**config.mk**
```make
export PLATFORM = ihp-sg13g2
export DESIGN_NAME = timer_tc_flat
export DESIGN_NICKNAME = d
export VERILOG_FILES = /design/src/rtl/timer_tc_if.sv /design/src/rtl/timer_tc.sv /design/src/flat_wrapper.sv
export SDC_FILE = /design/constraint.sdc
export NUM_CORES = 1
export LEC_CHECK = 0
export ABC_CLOCK_PERIOD_IN_PS = 2000
export BUFFER_PORTS_ARGS = -buffer_cell sg13g2_buf_2
export CORE_MARGIN = 17
export CORE_UTILIZATION = 50
export CTS_BUF_LIST = sg13g2_buf_16
export CTS_CLUSTER_DIAMETER = 40
export CTS_CLUSTER_SIZE = 5
export DETAILED_ROUTE_END_ITERATION = 16
export PLACE_DENSITY = 0.85
export SLEW_MARGIN = 15
export SYNTH_ARGS = -nofsm -noshare
export SYNTH_HDL_FRONTEND = slang
export SYNTH_SLANG_ARGS = --single-unit
export TNS_END_PERCENT = 30
```
**constraint.sdc**
```tcl
create_clock -name clk -period 2 [get_ports clk]
set_input_delay 0.4 -clock clk [delete_from_list [all_inputs] [get_ports clk]]
set_output_delay 0.4 -clock clk [all_outputs]
set_load 0.005 [all_outputs]
```
**src/rtl/timer_tc_if.sv**
```systemverilog
// rtl/timer_tc_if.sv - word-access bus between the system bridge and one timer window
interface timer_tc_if;
    logic [31:0] Addr;
    logic        WE;
    logic [31:0] Din;
    logic [31:0] Dout;
    logic        IRQ;

    modport master (output Addr, WE, Din, input Dout, IRQ);
    modport slave  (input Addr, WE, Din, output Dout, IRQ);
endinterface

```
**src/rtl/timer_tc.sv**
```systemverilog
// rtl/timer_tc.sv - memory-mapped countdown timer with one-shot/auto-reload modes and CP0 IRQ
module timer_tc (
    input  logic        clk,
    input  logic        reset,
    timer_tc_if.slave   bus
);
    typedef enum logic [1:0] {S_IDLE, S_LOAD, S_CNT, S_INT} state_t;

    state_t      state_q, state_d;
    logic [3:0]  ctrl_q, ctrl_d;
    logic [31:0] preset_q, preset_d;
    logic [31:0] count_q, count_d;
    logic        irq_flag_q, irq_flag_d;

    logic [1:0]  reg_sel;
    logic        wr_ctrl, wr_preset;
    logic        ctrl_en, auto_reload;
    logic        unused_addr_bits;

    assign reg_sel          = bus.Addr[3:2];
    assign unused_addr_bits = ^{bus.Addr[31:4], bus.Addr[1:0]};
    assign wr_ctrl          = bus.WE && (reg_sel == 2'b00);
    assign wr_preset        = bus.WE && (reg_sel == 2'b01);
    assign ctrl_en          = ctrl_q[0];
    assign auto_reload      = (ctrl_q[2:1] == 2'b01);

    always_comb begin
        state_d    = state_q;
        ctrl_d     = ctrl_q;
        preset_d   = preset_q;
        count_d    = count_q;
        irq_flag_d = irq_flag_q;
        if (wr_ctrl || wr_preset) begin
            // Software access restarts the sequence; COUNT is held where it is.
            state_d    = S_IDLE;
            irq_flag_d = 1'b0;
            if (wr_ctrl) begin
                ctrl_d = bus.Din[3:0];
            end else begin
                preset_d = bus.Din;
            end
        end else begin
            case (state_q)
                S_IDLE: begin
                    if (ctrl_en) begin
                        state_d = S_LOAD;
                    end
                end
                S_LOAD: begin
                    count_d = preset_q;
                    state_d = S_CNT;
                end
                S_CNT: begin
                    if (!ctrl_en) begin
                        state_d = S_IDLE;
                    end else if (count_q > 32'd1) begin
                        count_d = count_q - 32'd1;
                    end else begin
                        // PRESET of 0 lands here too, so it behaves like 1.
                        count_d    = 32'd0;
                        irq_flag_d = 1'b1;
                        state_d    = S_INT;
                    end
                end
                S_INT: begin
                    state_d = S_IDLE;
                    if (auto_reload) begin
                        irq_flag_d = 1'b0;
                    end else begin
                        ctrl_d[0] = 1'b0;
                    end
                end
                default: begin
                    state_d = S_IDLE;
                end
            endcase
        end
    end

    always_ff @(posedge clk) begin
        if (reset) begin
            state_q    <= S_IDLE;
            ctrl_q     <= 4'd0;
            preset_q   <= 32'd0;
            count_q    <= 32'd0;
            irq_flag_q <= 1'b0;
        end else begin
            state_q    <= state_d;
            ctrl_q     <= ctrl_d;
            preset_q   <= preset_d;
            count_q    <= count_d;
            irq_flag_q <= irq_flag_d;
        end
    end

    always_comb begin
        bus.Dout = 32'd0;
        case (reg_sel)
            2'b00:   bus.Dout = {28'd0, ctrl_q};
            2'b01:   bus.Dout = preset_q;
            2'b10:   bus.Dout = count_q;
            default: bus.Dout = 32'd0;
        endcase
    end

    assign bus.IRQ = ctrl_q[3] & irq_flag_q;
endmodule

```
**src/flat_wrapper.sv**
```systemverilog
// flat-port wrapper written by rule: the top's interface ports become plain ports
module timer_tc_flat 
  (clk, reset, bus_Addr, bus_WE, bus_Din, bus_Dout, bus_IRQ);
  timer_tc_if bus_i ();
  input  logic clk;
  input  logic reset;
  input wire logic [$bits(bus_i.Addr)-1:0] bus_Addr;
  input wire logic [$bits(bus_i.WE)-1:0] bus_WE;
  input wire logic [$bits(bus_i.Din)-1:0] bus_Din;
  output wire logic [$bits(bus_i.Dout)-1:0] bus_Dout;
  output wire logic [$bits(bus_i.IRQ)-1:0] bus_IRQ;
  assign bus_i.Addr = bus_Addr;
  assign bus_i.WE = bus_WE;
  assign bus_i.Din = bus_Din;
  assign bus_Dout = bus_i.Dout;
  assign bus_IRQ = bus_i.IRQ;
  timer_tc u_core (.clk(clk), .reset(reset), .bus(bus_i));
endmodule
```
# Word-level counts from Yosys, hierarchy flattened
# Index checks and enable logic that the tools add are counted.
[word_totals]
output_inout_bits = 33
reg_bits = 71
word_cells = 55
[classes]
muxes = 16
add_sub_neg = 1
magnitude_cmp = 1
n_eq_ne = 13
n_reduce_logical = 15
n_bitwise = 3
[op_table]
columns = ["cell", "count"]
rows = [
  ["case mux 32 bit (3 select lines)", 1],
  ["two-way mux 32 bit", 2],
  ["case mux 32 bit (2 select lines)", 1],
  ["greater-than comparator 32 x 1 -> 1 bit, second input constant", 1],
  ["subtractor 32 x 1 -> 32 bit, second input constant", 1],
  ["!= test 2 x 1 -> 1 bit, second input constant", 4],
  ["case mux 2 bit (4 select lines)", 1],
  ["two-way mux 1 bit", 7],
  ["== test 2 x 1 -> 1 bit, second input constant", 3],
  ["== test 2 bit, second input constant", 3],
  ["two-way mux 2 bit", 3],
  ["AND reduction 2 bit", 3],
  ["AND reduction 3 bit", 2],
  ["nonzero test 2 bit", 3],
  ["logical NOT 2 bit", 2],
  ["!= test 2 bit, second input constant", 2],
  ["AND reduction 4 bit", 1],
  ["!= test 3 bit, second input constant", 1],
  ["logical AND 1 bit", 2],
  ["inverter 1 bit", 2],
  ["case mux 1 bit (2 select lines)", 1],
  ["OR reduction 2 bit", 1],
  ["AND 1 bit", 1],
  ["logical OR 1 bit", 1],
]

# Logic depth before layout (Yosys ltp)
# Gate-level depths: netlist (run 1).
[logic_depth]
ltp_word = 5
ltp_mapped = 10

# Least setup slack after synthesis (run 1)
# No wires, ideal clock.
[synth_timing]
path_kind = "input port to output port"
start = "input port bus_Addr[3]"
end = "output port bus_Dout[11]"
arrival_ns = 1.117
slack_ns = 0.483
n_path_buf = 3
required_time_ns = 1.600
stages = 6
path_cell_list = "buf_1 -> nor2b_1 -> buf_1 -> buf_1 -> a22oi_1 -> inv_1"
[synth_between]
elab_chain_cells = 2
[synth_lines]
columns = ["element", "line_no", "rtl"]
rows = [
  ["from (decl)", "flat_wrapper.sv:7", "input wire logic [$bits(bus_i.Addr)-1:0] bus_Addr;"],
  ["== test 2 bit, or another cell as far along", "timer_tc.sv:98", "case (reg_sel)"],
  ["case mux 32 bit (3 select lines) *", "timer_tc.sv:98", ""],
  ["to (decl)", "flat_wrapper.sv:10", "output wire logic [$bits(bus_i.Dout)-1:0] bus_Dout;"],
]
# Mark *: on every way between the ends. The rest lies on a longest branch, timed or not.

# Worst setup path after layout (run 1)
[layout_timing]
start = "register u_core.count_q[26]"
end = "register u_core.count_q[18]"
[layout_between]
elab_chain_cells = 4
[layout_lines]
columns = ["element", "line_no", "rtl"]
rows = [
  ["from (decl)", "timer_tc.sv:12", "logic [31:0] count_q, count_d;"],
  ["from (signal assigned)", "timer_tc.sv:91", "count_q <= count_d;"],
  ["greater-than comparator 32 x 1 -> 1 bit", "timer_tc.sv:56", "end else if (count_q > 32'd1) begin"],
  ["two-way mux 32 bit", "timer_tc.sv:56", ""],
  ["two-way mux 32 bit", "timer_tc.sv:54", "if (!ctrl_en) begin"],
  ["case mux 32 bit (2 select lines)", "timer_tc.sv:43", "case (state_q)"],
]
# No other way between the ends. The select of a mux whose other input is x is not followed.
# A chain may end at the register's enable or synchronous reset.

==> flow_summary.json, run 1 <==
{
  "outcome": "finished, violations left",
  "violations": "max-fanout violations",
  "area_growth_pct": 24.8,
  "final_cell_mix": "nand2_1, buf_2, buf_1, dfrbpq_1, tiehi",
  "hold_violations": 0,
  "fin_crit_ps": 1840,
  "routedWlPerCell_um": 24.9,
  "n_fill_cell": 820,
  "cts_tree": "done",
  "antenna_found_initial": 0,
  "clk_pin_slew_ps": 20,
  "drc": 0,
  "drt_first_iter_violations": 430,
  "num-nets-final": 822,
  "worstSetupPathType": "reg2reg",
  "htree_levels": 4,
  "cts_buffer_depth": 2,
  "insertedDiodeCount": 0,
  "finalMaxSlewViolations": 0,
  "synth-seq-cells": 71,
  "num_tap_cells": 0,
  "synth_area_leader_cell": "dfrbpq_1",
  "slowest_stage": "nor4_1",
  "synthTopCellsByArea": "dfrbpq_1, nand2_1, a21oi_1",
  "die_y_um": 161,
  "setup_viol_count_final": 0,
  "cts_sinks": 71,
  "metal3_wirelength_um": 8010,
  "netlist_instances": 575,
  "synthesis.area_um2": 8100,
  "finalClockSkew_ps": 3.62,
  "ir_worst_vdd_mv": 16.6,
  "mostFrequentLayoutCell": "nand2_1",
  "regArea_um2": 3480,
  "avgSynthCellArea_um2": 14.1,
  "place_congestion": 0.501,
  "worstHoldPathType": "reg2reg",
  "grt_pass1_wl_um": 30400,
  "cpPeakStageDelay_ps": 330,
  "grt_overflow": 0,
  "die_x_um": 161,
  "tns_ps": 0,
  "yosysTopAreaCellShare_pct": 43.0,
  "wirelength_um": 19000,
  "firstDrtPassIters": 5,
  "clock_latency_ps": 210,
  "period_share_pct": 92.1,
  "cts_setup_buffers": 0,
  "ys_seq_area_share_pct": 43.0,
  "root_buffer": "buf_16",
  "path_max_fanout": 8,
  "arrival_ps": 1930,
  "grtUsageTotal_pct": 10.1,
  "fp.dieArea_um2": 26000,
  "powerDensity_nw_per_um2": 386,
  "slew_headroom_pct": 82.7,
  "metal4_wirelength_um": 1680,
  "grt_start_max_net_pins": 17,
  "cp-end-kind": "flip-flop",
  "yosys_warnings": 1,
  "leakage_nw": 414,
  "grt_pass1_vias": 4735,
  "dp_hpwl_um": 14500,
  "cp_data_required_time_ps": 2090,
  "io_pins": 100,
  "tightest_slew_ps": 434,
  "startpoint_type": "flip-flop",
  "final_area_um2": 10100,
  "ys.flop_type": "dfrbpq_1",
  "postLayoutCoreUtil_pct": 63.9,
  "drv_cap": 0,
  "drive_above_1_share_pct": 13.5,
  "metal2Wirelength_um": 9220,
  "placementRows": 33,
  "start_util_pct": 51.2,
  "placed_area_um2": 9290,
  "multi_input_area_um2": 3870,
  "synthDistinctLibCells": 37,
  "rsz0062_at_grt": "no",
  "io_buffers": 69,
  "fmax_mhz": 543,
  "path_cells": "nor4_1 -> nand4_1 -> nor3_1 -> buf_1 -> inv_1 -> a221oi_1 -> a21oi_1",
  "cts_buffers": 17,
  "cts_resized": 0,
  "num_vias": 4808,
  "timing.hold.ws_ps": 318,
  "postRouteAntennaNets": 0,
  "vias_per_cell": 6.31,
  "drv_fanout": 1,
  "holdBufCountCts": 0,
  "core_area_um2": 15800
}
-- Yosys cell counts, types with 7 or more instances --
cell      number
nor3_1        16
nor2_1        24
dfrbpq_1      71
and3_1        11
inv_1         38
nand3_1       14
a221oi_1       9
and2_1        16
nor2b_1       11
a22oi_1       46
nand2b_1      12
nor4_1        15
nand4_1        7
a21oi_1       69
o21ai_1       41
nand2_1       88
buf_1         42
-- logic make-up after synthesis --
logic type / Yosys count / share of synthesized area [%]
AOI/OAI and AO/OA: 171 / 21.0
muxes: 1 / 0.224
DFF: 71 / 43.0
and+or+nand+nor: 237 / 26.3
other: 1 / 0.0896
xor gates and xnor gates: 1 / 0.179
buffers and inverters: 93 / 9.17
-- state kept, by name, summed over array words and instances, names as in the netlist --
signal             flops
u_core.preset_q       32
u_core.state_q         2
u_core.irq_flag_q      1
u_core.ctrl_q          4
u_core.count_q        32
-- path summary, 6_finish.rpt --
kind | end | depth (start not counted) | slack [ps] | from
worst max-delay path | u_core.count_q[18] | 7 | 160 | u_core.count_q[26]
worst min-delay path | u_core.preset_q[17] | 2 | 320 | u_core.preset_q[17]
worst max register to register | u_core.count_q[18] | 7 | 160 | u_core.count_q[26]
worst min register to register | u_core.preset_q[17] | 2 | 320 | u_core.preset_q[17]
-- metal layers --
metal,global-route usage [%],share of wire (%),vias up
Metal3,15.0,42,312
Metal1,-,-,2366
Metal5,0,0.45,-
Metal4,0.924,8.8,10
Metal2,25.6,49,2120
-- power by group --
| group | switching, W | total, W | internal, W |
|---|---|---|---|
| Clock | 0.000503 | 0.00174 | 0.00124 |
| Sequential | 0.0000183 | 0.00198 | 0.00196 |
| Combinational | 0.000114 | 0.000183 | 0.0000683 |
-- worst max-delay path: cells and delay by family, from the launching register on --
| family | cells | cell delay [ps] |
|---|---|---|
| simple gates | 3 | 880 |
| buf+inv | 2 | 360 |
| compound gates | 2 | 260 |
| flops | 1 | 220 |
-- layout make-up --
type                    instances  share of cell area (%)
clock inverters                 9                   0.485
tie cells                      71                    5.10
multi-input cells             410                    38.3
clock buffers                  17                    7.63
repair buffers                146                    12.0
inverters                      38                    2.05
flip-flops and latches         71                    34.4
-- per-stage QoR --
stage          setup WS [ps]  instances  power, W
2_1_floorplan            483        645   0.00210
3_3_place_gp             284        735   0.00216
3_5_place_dp             242        736   0.00216
4_1_cts                  231        762   0.00390
5_1_grt                 29.7        762   0.00399
6_report                 157        762   0.00390
(Power assumes the default switching activity.)
==> inputs of run 2 (changes only) <==
Settings changed: GPL_TIMING_DRIVEN set to 0.
==> run 2 against run 1 <==
Compared with the run above:
- the run still ends with max-fanout violations unresolved
- sequential cell count did not move
- sequential share of layout area is 1.1 points lower
- wire length rose by 16%
- critical path type unchanged
- critical path depth is 4 higher
==> flow_summary.json, run 2 (synthesis results as in run 1) <==
{
  "cp-end-kind": "flip-flop",
  "powerDensity_nw_per_um2": 376,
  "metal4_wirelength_um": 3200,
  "cts_buffers": 17,
  "timing.hold.ws_ps": 313,
  "vias_per_cell": 6.69,
  "tightest_slew_ps": 370,
  "metal3_wirelength_um": 8880,
  "routedWlPerCell_um": 28.1,
  "grt_overflow": 0,
  "num_tap_cells": 0,
  "grt_start_max_net_pins": 17,
  "htree_levels": 4,
  "reg2reg_to": "u_core.count_q[29]",
  "start_util_pct": 51.2,
  "crit_top_cell": "nand4_1",
  "drive_above_1_share_pct": 15.6,
  "antenna_found_initial": 0,
  "cpPeakStageDelay_ps": 220,
  "area_growth_pct": 28.9,
  "hold_violations": 0,
  "grtUsageTotal_pct": 11.5,
  "insertedDiodeCount": 0,
  "violations": "max-fanout violations",
  "final_area_um2": 10400,
  "io_buffers": 67,
  "num-nets-final": 844,
  "n_fill_cell": 774,
  "fin_crit_ps": 1930,
  "cp_data_required_time_ps": 2070,
  "tns_ps": 0,
  "path_max_fanout": 8,
  "mostFrequentLayoutCell": "nand2_1",
  "die_y_um": 161,
  "holdCritStartpoint": "u_core.ctrl_q[1]",
  "p_total_w": 0.00393,
  "period_share_pct": 96.7,
  "arrival_ps": 2000,
  "io_pins": 100,
  "holdBufCountCts": 0,
  "root_buffer": "buf_16",
  "placementRows": 33,
  "instances_no_fill": 784,
  "outcome": "finished, violations left",
  "drc": 0,
  "setup_viol_count_final": 0,
  "r2r-start": "u_core.count_q[13]",
  "clk_pin_slew_ps": 20,
  "grt_pass1_wl_um": 33700,
  "finalMaxSlewViolations": 0,
  "fp.dieArea_um2": 26000,
  "worst-path-buf-inv": 5,
  "die_x_um": 161,
  "postRouteAntennaNets": 0,
  "cts_sinks": 71,
  "wirelength_um": 22100,
  "drv_cap": 0,
  "startpoint_type": "flip-flop",
  "min_to": "u_core.ctrl_q[1]",
  "reg2reg_slack_ps": 70,
  "final_cell_mix": "nand2_1, buf_1, buf_2, dfrbpq_1, tiehi",
  "placed_area_um2": 9520,
  "slowest_stage": "dfrbpq_1",
  "fmax_mhz": 517,
  "worstSetupPathType": "reg2reg",
  "num_vias": 5244,
  "place_congestion": 0.514,
  "cts_tree": "done",
  "leakage_nw": 406,
  "rr_worst_depth": 11,
  "finalClockSkew_ps": 5.14,
  "place_inst": 754,
  "clock_latency_ps": 210,
  "cp_top_family": "simple AND/OR/NAND/NOR gates",
  "min_path_cells": 2,
  "drt_first_iter_violations": 719,
  "firstDrtPassIters": 5,
  "top_regs": "u_core.count_q (32), u_core.preset_q (32), u_core.ctrl_q (4)",
  "worstHoldPathType": "reg2reg",
  "cts_buffer_depth": 2,
  "core_area_um2": 15800,
  "grt_pass1_vias": 5047,
  "slew_headroom_pct": 85.2,
  "metal2Wirelength_um": 9790,
  "path_cells": "nor4_2 -> nand4_1 -> buf_2 -> nor3_1 -> buf_4 -> buf_2 -> nor2_2 -> buf_8 -> buf_1 -> nand4_1 -> nand4_1",
  "ir_worst_vdd_mv": 5.10,
  "dp_hpwl_um": 16900,
  "drv_fanout": 1
}
run 2: changes by cell type in the layout (fill, tap and decap cells not counted):
| cell | change |
|---|---|
| buf_16 | +1 |
| nor4_1 | -3 |
| buf_1 | +6 |
| buf_8 | +2 |
| nor4_2 | +3 |
| buf_4 | +9 |
| buf_2 | +4 |
run 2: worst max path at each step:
stage / from / end / slack (ps) / cells after the start
2_1_floorplan: bus_Addr[3] / bus_Dout[11] / 480 / 6
3_3_place_gp: bus_Addr[3] / bus_Dout[11] / 100 / 8
3_5_place_dp: bus_Addr[3] / bus_Dout[11] / -180 / 11
4_1_cts: bus_Addr[3] / bus_Dout[11] / 1 / 11
5_1_grt: u_core.count_q[18] / u_core.count_q[29] / -10 / 11
6_report: u_core.count_q[13] / u_core.count_q[29] / 70 / 11
run 2: area by class of cell:
class / count / area, µm² / share of cell area (%)
Timing Repair Buffer: 113 / 980 / 9.38
Clock buffer: 17 / 771 / 7.38
Inverter: 38 / 207 / 1.98
Buffer: 55 / 539 / 5.16
Tie cell: 71 / 515 / 4.93
Sequential cell: 71 / 3480 / 33.3
Clock inverter: 9 / 49.0 / 0.469
Multi-Input combinational cell: 410 / 3900 / 37.4
run 2: metrics by stage:
stage	setup slack, ps	util, %
2_1_floorplan	483	-
3_3_place_gp	105	58.3
3_5_place_dp	-184	60.2
4_1_cts	1.31	65.6
5_1_grt	-11.6	66.1
6_report	66.8	66.1
run 2: per-layer routing:
metal	GRT usage (%)	vias to the layer above	part of all wire [%]
Metal3	16.8	520	40
Metal2	28.7	2288	44
Metal4	2.13	31	15
Metal5	0.0816	-	0.82
Metal1	-	2405	-
run 2: worst min-delay path, delay by kind of cell (launching register included):
kind | cells | cell delay [ps]
flip-flops | 1 | 180
AO/OA/AOI/OAI | 1 | 60
AND/OR/NAND/NOR | 1 | 40
run 2: what timing repair did:
item	4_1_cts	5_1_grt
setup endpoints to repair	29	43
resized for setup	7	11
endpoints found under the hold margin	0	0
pin swaps	1	3
setup buffers	0	4
run 2: power by group:
| group | switching, W | internal (W) |
|---|---|---|
| Combinational | 0.000130 | 0.0000790 |
| Sequential | 0.0000172 | 0.00196 |
| Clock | 0.000509 | 0.00124 |
==> inputs of run 3 (changes only) <==
Settings changed: RECOVER_POWER set to 25.
==> run 3 against run 2 <==
Compared with the run above:
- critical path depth unchanged
- the flow still finishes with violations (max-fanout violations)
- final area about the same
- global-route usage unchanged
- critical path type unchanged
- clock skew about the same
- hold slack better by 1.8 ps
- sequential power about the same
- utilization about the same
- clock power about the same
- clock-buffer cell count unchanged
==> flow_summary.json, run 3 (synthesis results as in run 1) <==
{
  "drive_above_1_share_pct": 15.4,
  "crit_top_cell": "nand4_1",
  "leakage_nw": 406,
  "hold_violations": 0,
  "period_share_pct": 96.6,
  "grtUsageTotal_pct": 11.5,
  "setup_ws_ps": 67.2,
  "path_max_fanout": 8,
  "dp_slack_ps": -184,
  "root_buffer": "buf_16",
  "io_pins": 100,
  "finalClockSkew_ps": 5.13,
  "cts_buffer_depth": 2,
  "final_area_um2": 10400,
  "routedWlPerCell_um": 28.1,
  "placed_area_um2": 9520,
  "grt_start_max_net_pins": 17,
  "dp_hpwl_um": 16900,
  "multi_input_area_um2": 3900,
  "worstSetupPathType": "reg2reg",
  "path_cells": "nor4_2 -> nand4_1 -> buf_2 -> nor3_1 -> buf_4 -> buf_2 -> nor2_2 -> buf_8 -> buf_1 -> nand4_1 -> nand4_1",
  "wirelength_um": 22100,
  "htree_levels": 4,
  "cts_buffers": 17,
  "min_path_cells": 2,
  "grt_overflow": 0,
  "die_x_um": 161,
  "holdCritStartpoint": "u_core.ctrl_q[1]",
  "metal3_wirelength_um": 8890,
  "slowest_stage": "dfrbpq_1",
  "instances_no_fill": 784,
  "reg2reg_slack_ps": 70,
  "num_vias": 5245,
  "min_to": "u_core.ctrl_q[1]",
  "insertedDiodeCount": 0,
  "place_congestion": 0.514,
  "firstDrtPassIters": 5,
  "highest_layer": "Metal5",
  "antenna_found_initial": 0,
  "start_util_pct": 51.2,
  "drt_first_iter_violations": 728,
  "grt_pass1_vias": 5047,
  "worstHoldPathType": "reg2reg",
  "num-nets-final": 844,
  "cp_data_required_time_ps": 2070,
  "clock_latency_ps": 210,
  "core_area_um2": 15800,
  "reg2reg_to": "u_core.count_q[29]",
  "cp-end-kind": "flip-flop",
  "cts_sinks": 71,
  "slew_headroom_pct": 85.2,
  "postRouteAntennaNets": 0,
  "grt_pass1_wl_um": 33700,
  "area_growth_pct": 28.9,
  "finalMaxSlewViolations": 0,
  "postLayoutCoreUtil_pct": 66.0,
  "cts_tree": "done",
  "mostFrequentLayoutCell": "nand2_1",
  "fmax_mhz": 517,
  "placementRows": 33,
  "powerDensity_nw_per_um2": 376,
  "metal2Wirelength_um": 9780,
  "drc": 0,
  "arrival_ps": 2000,
  "die_y_um": 161,
  "fp.dieArea_um2": 26000,
  "startpoint_type": "flip-flop",
  "top_regs": "u_core.count_q (32), u_core.preset_q (32), u_core.ctrl_q (4)",
  "n_fill_cell": 773,
  "violations": "max-fanout violations",
  "drv_fanout": 1,
  "place_inst": 754,
  "worst-path-buf-inv": 5,
  "outcome": "finished, violations left",
  "rr_worst_depth": 11,
  "holdBufCountCts": 0,
  "cp_top_family": "simple AND/OR/NAND/NOR gates",
  "r2r-start": "u_core.count_q[13]",
  "regArea_um2": 3480,
  "io_buffers": 67,
  "final_cell_mix": "nand2_1, buf_1, buf_2, dfrbpq_1, tiehi",
  "clk_pin_slew_ps": 20,
  "ir_worst_vdd_mv": 5.10,
  "drv_cap": 0,
  "cpPeakStageDelay_ps": 220,
  "num_tap_cells": 0,
  "fin_crit_ps": 1930,
  "tightest_slew_ps": 371,
  "metal4_wirelength_um": 3220,
  "setup_viol_count_final": 0,
  "vias_per_cell": 6.69
}
## run 3: per-stage QoR
stage / power (W) / hold WS, ps / TNS (ps)
CTS: 0.00393 / 312 / 0
detailed placement: 0.00218 / 304 / -3590
finish: 0.00393 / 315 / 0
floorplan: 0.00210 / 270 / 0
global placement: 0.00216 / 302 / 0
global route: 0.00402 / 329 / -11.6
## run 3: worst max-delay path by stage
stage | from | cells past startpoint | to | slack (ps)
floorplan | bus_Addr[3] | 6 | bus_Dout[11] | 480
global placement | bus_Addr[3] | 8 | bus_Dout[11] | 100
detailed placement | bus_Addr[3] | 11 | bus_Dout[11] | -180
CTS | bus_Addr[3] | 11 | bus_Dout[11] | 1
global route | u_core.count_q[18] | 11 | u_core.count_q[29] | -10
finish | u_core.count_q[13] | 11 | u_core.count_q[29] | 70
## run 3: tightest hold or removal path: stages, from the launching register on
cell and delay, ps:
dfrbpq_1 180, nand2b_1 40, a21oi_1 60
## run 3: report_power, final
group	switching (W)	internal, W	total (W)
combinational	0.000129	0.0000790	0.000209
sequential	0.0000172	0.00196	0.00197
clock	0.000509	0.00124	0.00175
total	0.000656	0.00327	0.00393
## run 3: repair_timing
item / CTS / global route
setup buffers: 0 / 4
pin swaps: 1 / 3
setup endpoints to repair: 29 / 43
gates resized for setup: 7 / 11
## run 3: cell type report
type	count	share of cell area (%)
Tie cell	71	4.94
Sequential cell	71	33.3
Multi-Input combinational cell	410	37.4
Clock buffer	17	7.39
Inverter	38	1.98
Timing Repair Buffer	113	9.37
Buffer	55	5.16
Clock inverter	9	0.469
## run 3: per-layer routing
metal	vias up	GRT usage (%)
Metal1	2404	-
Metal2	2285	28.7
Metal3	526	16.8
Metal4	30	2.13
Metal5	-	0.0816
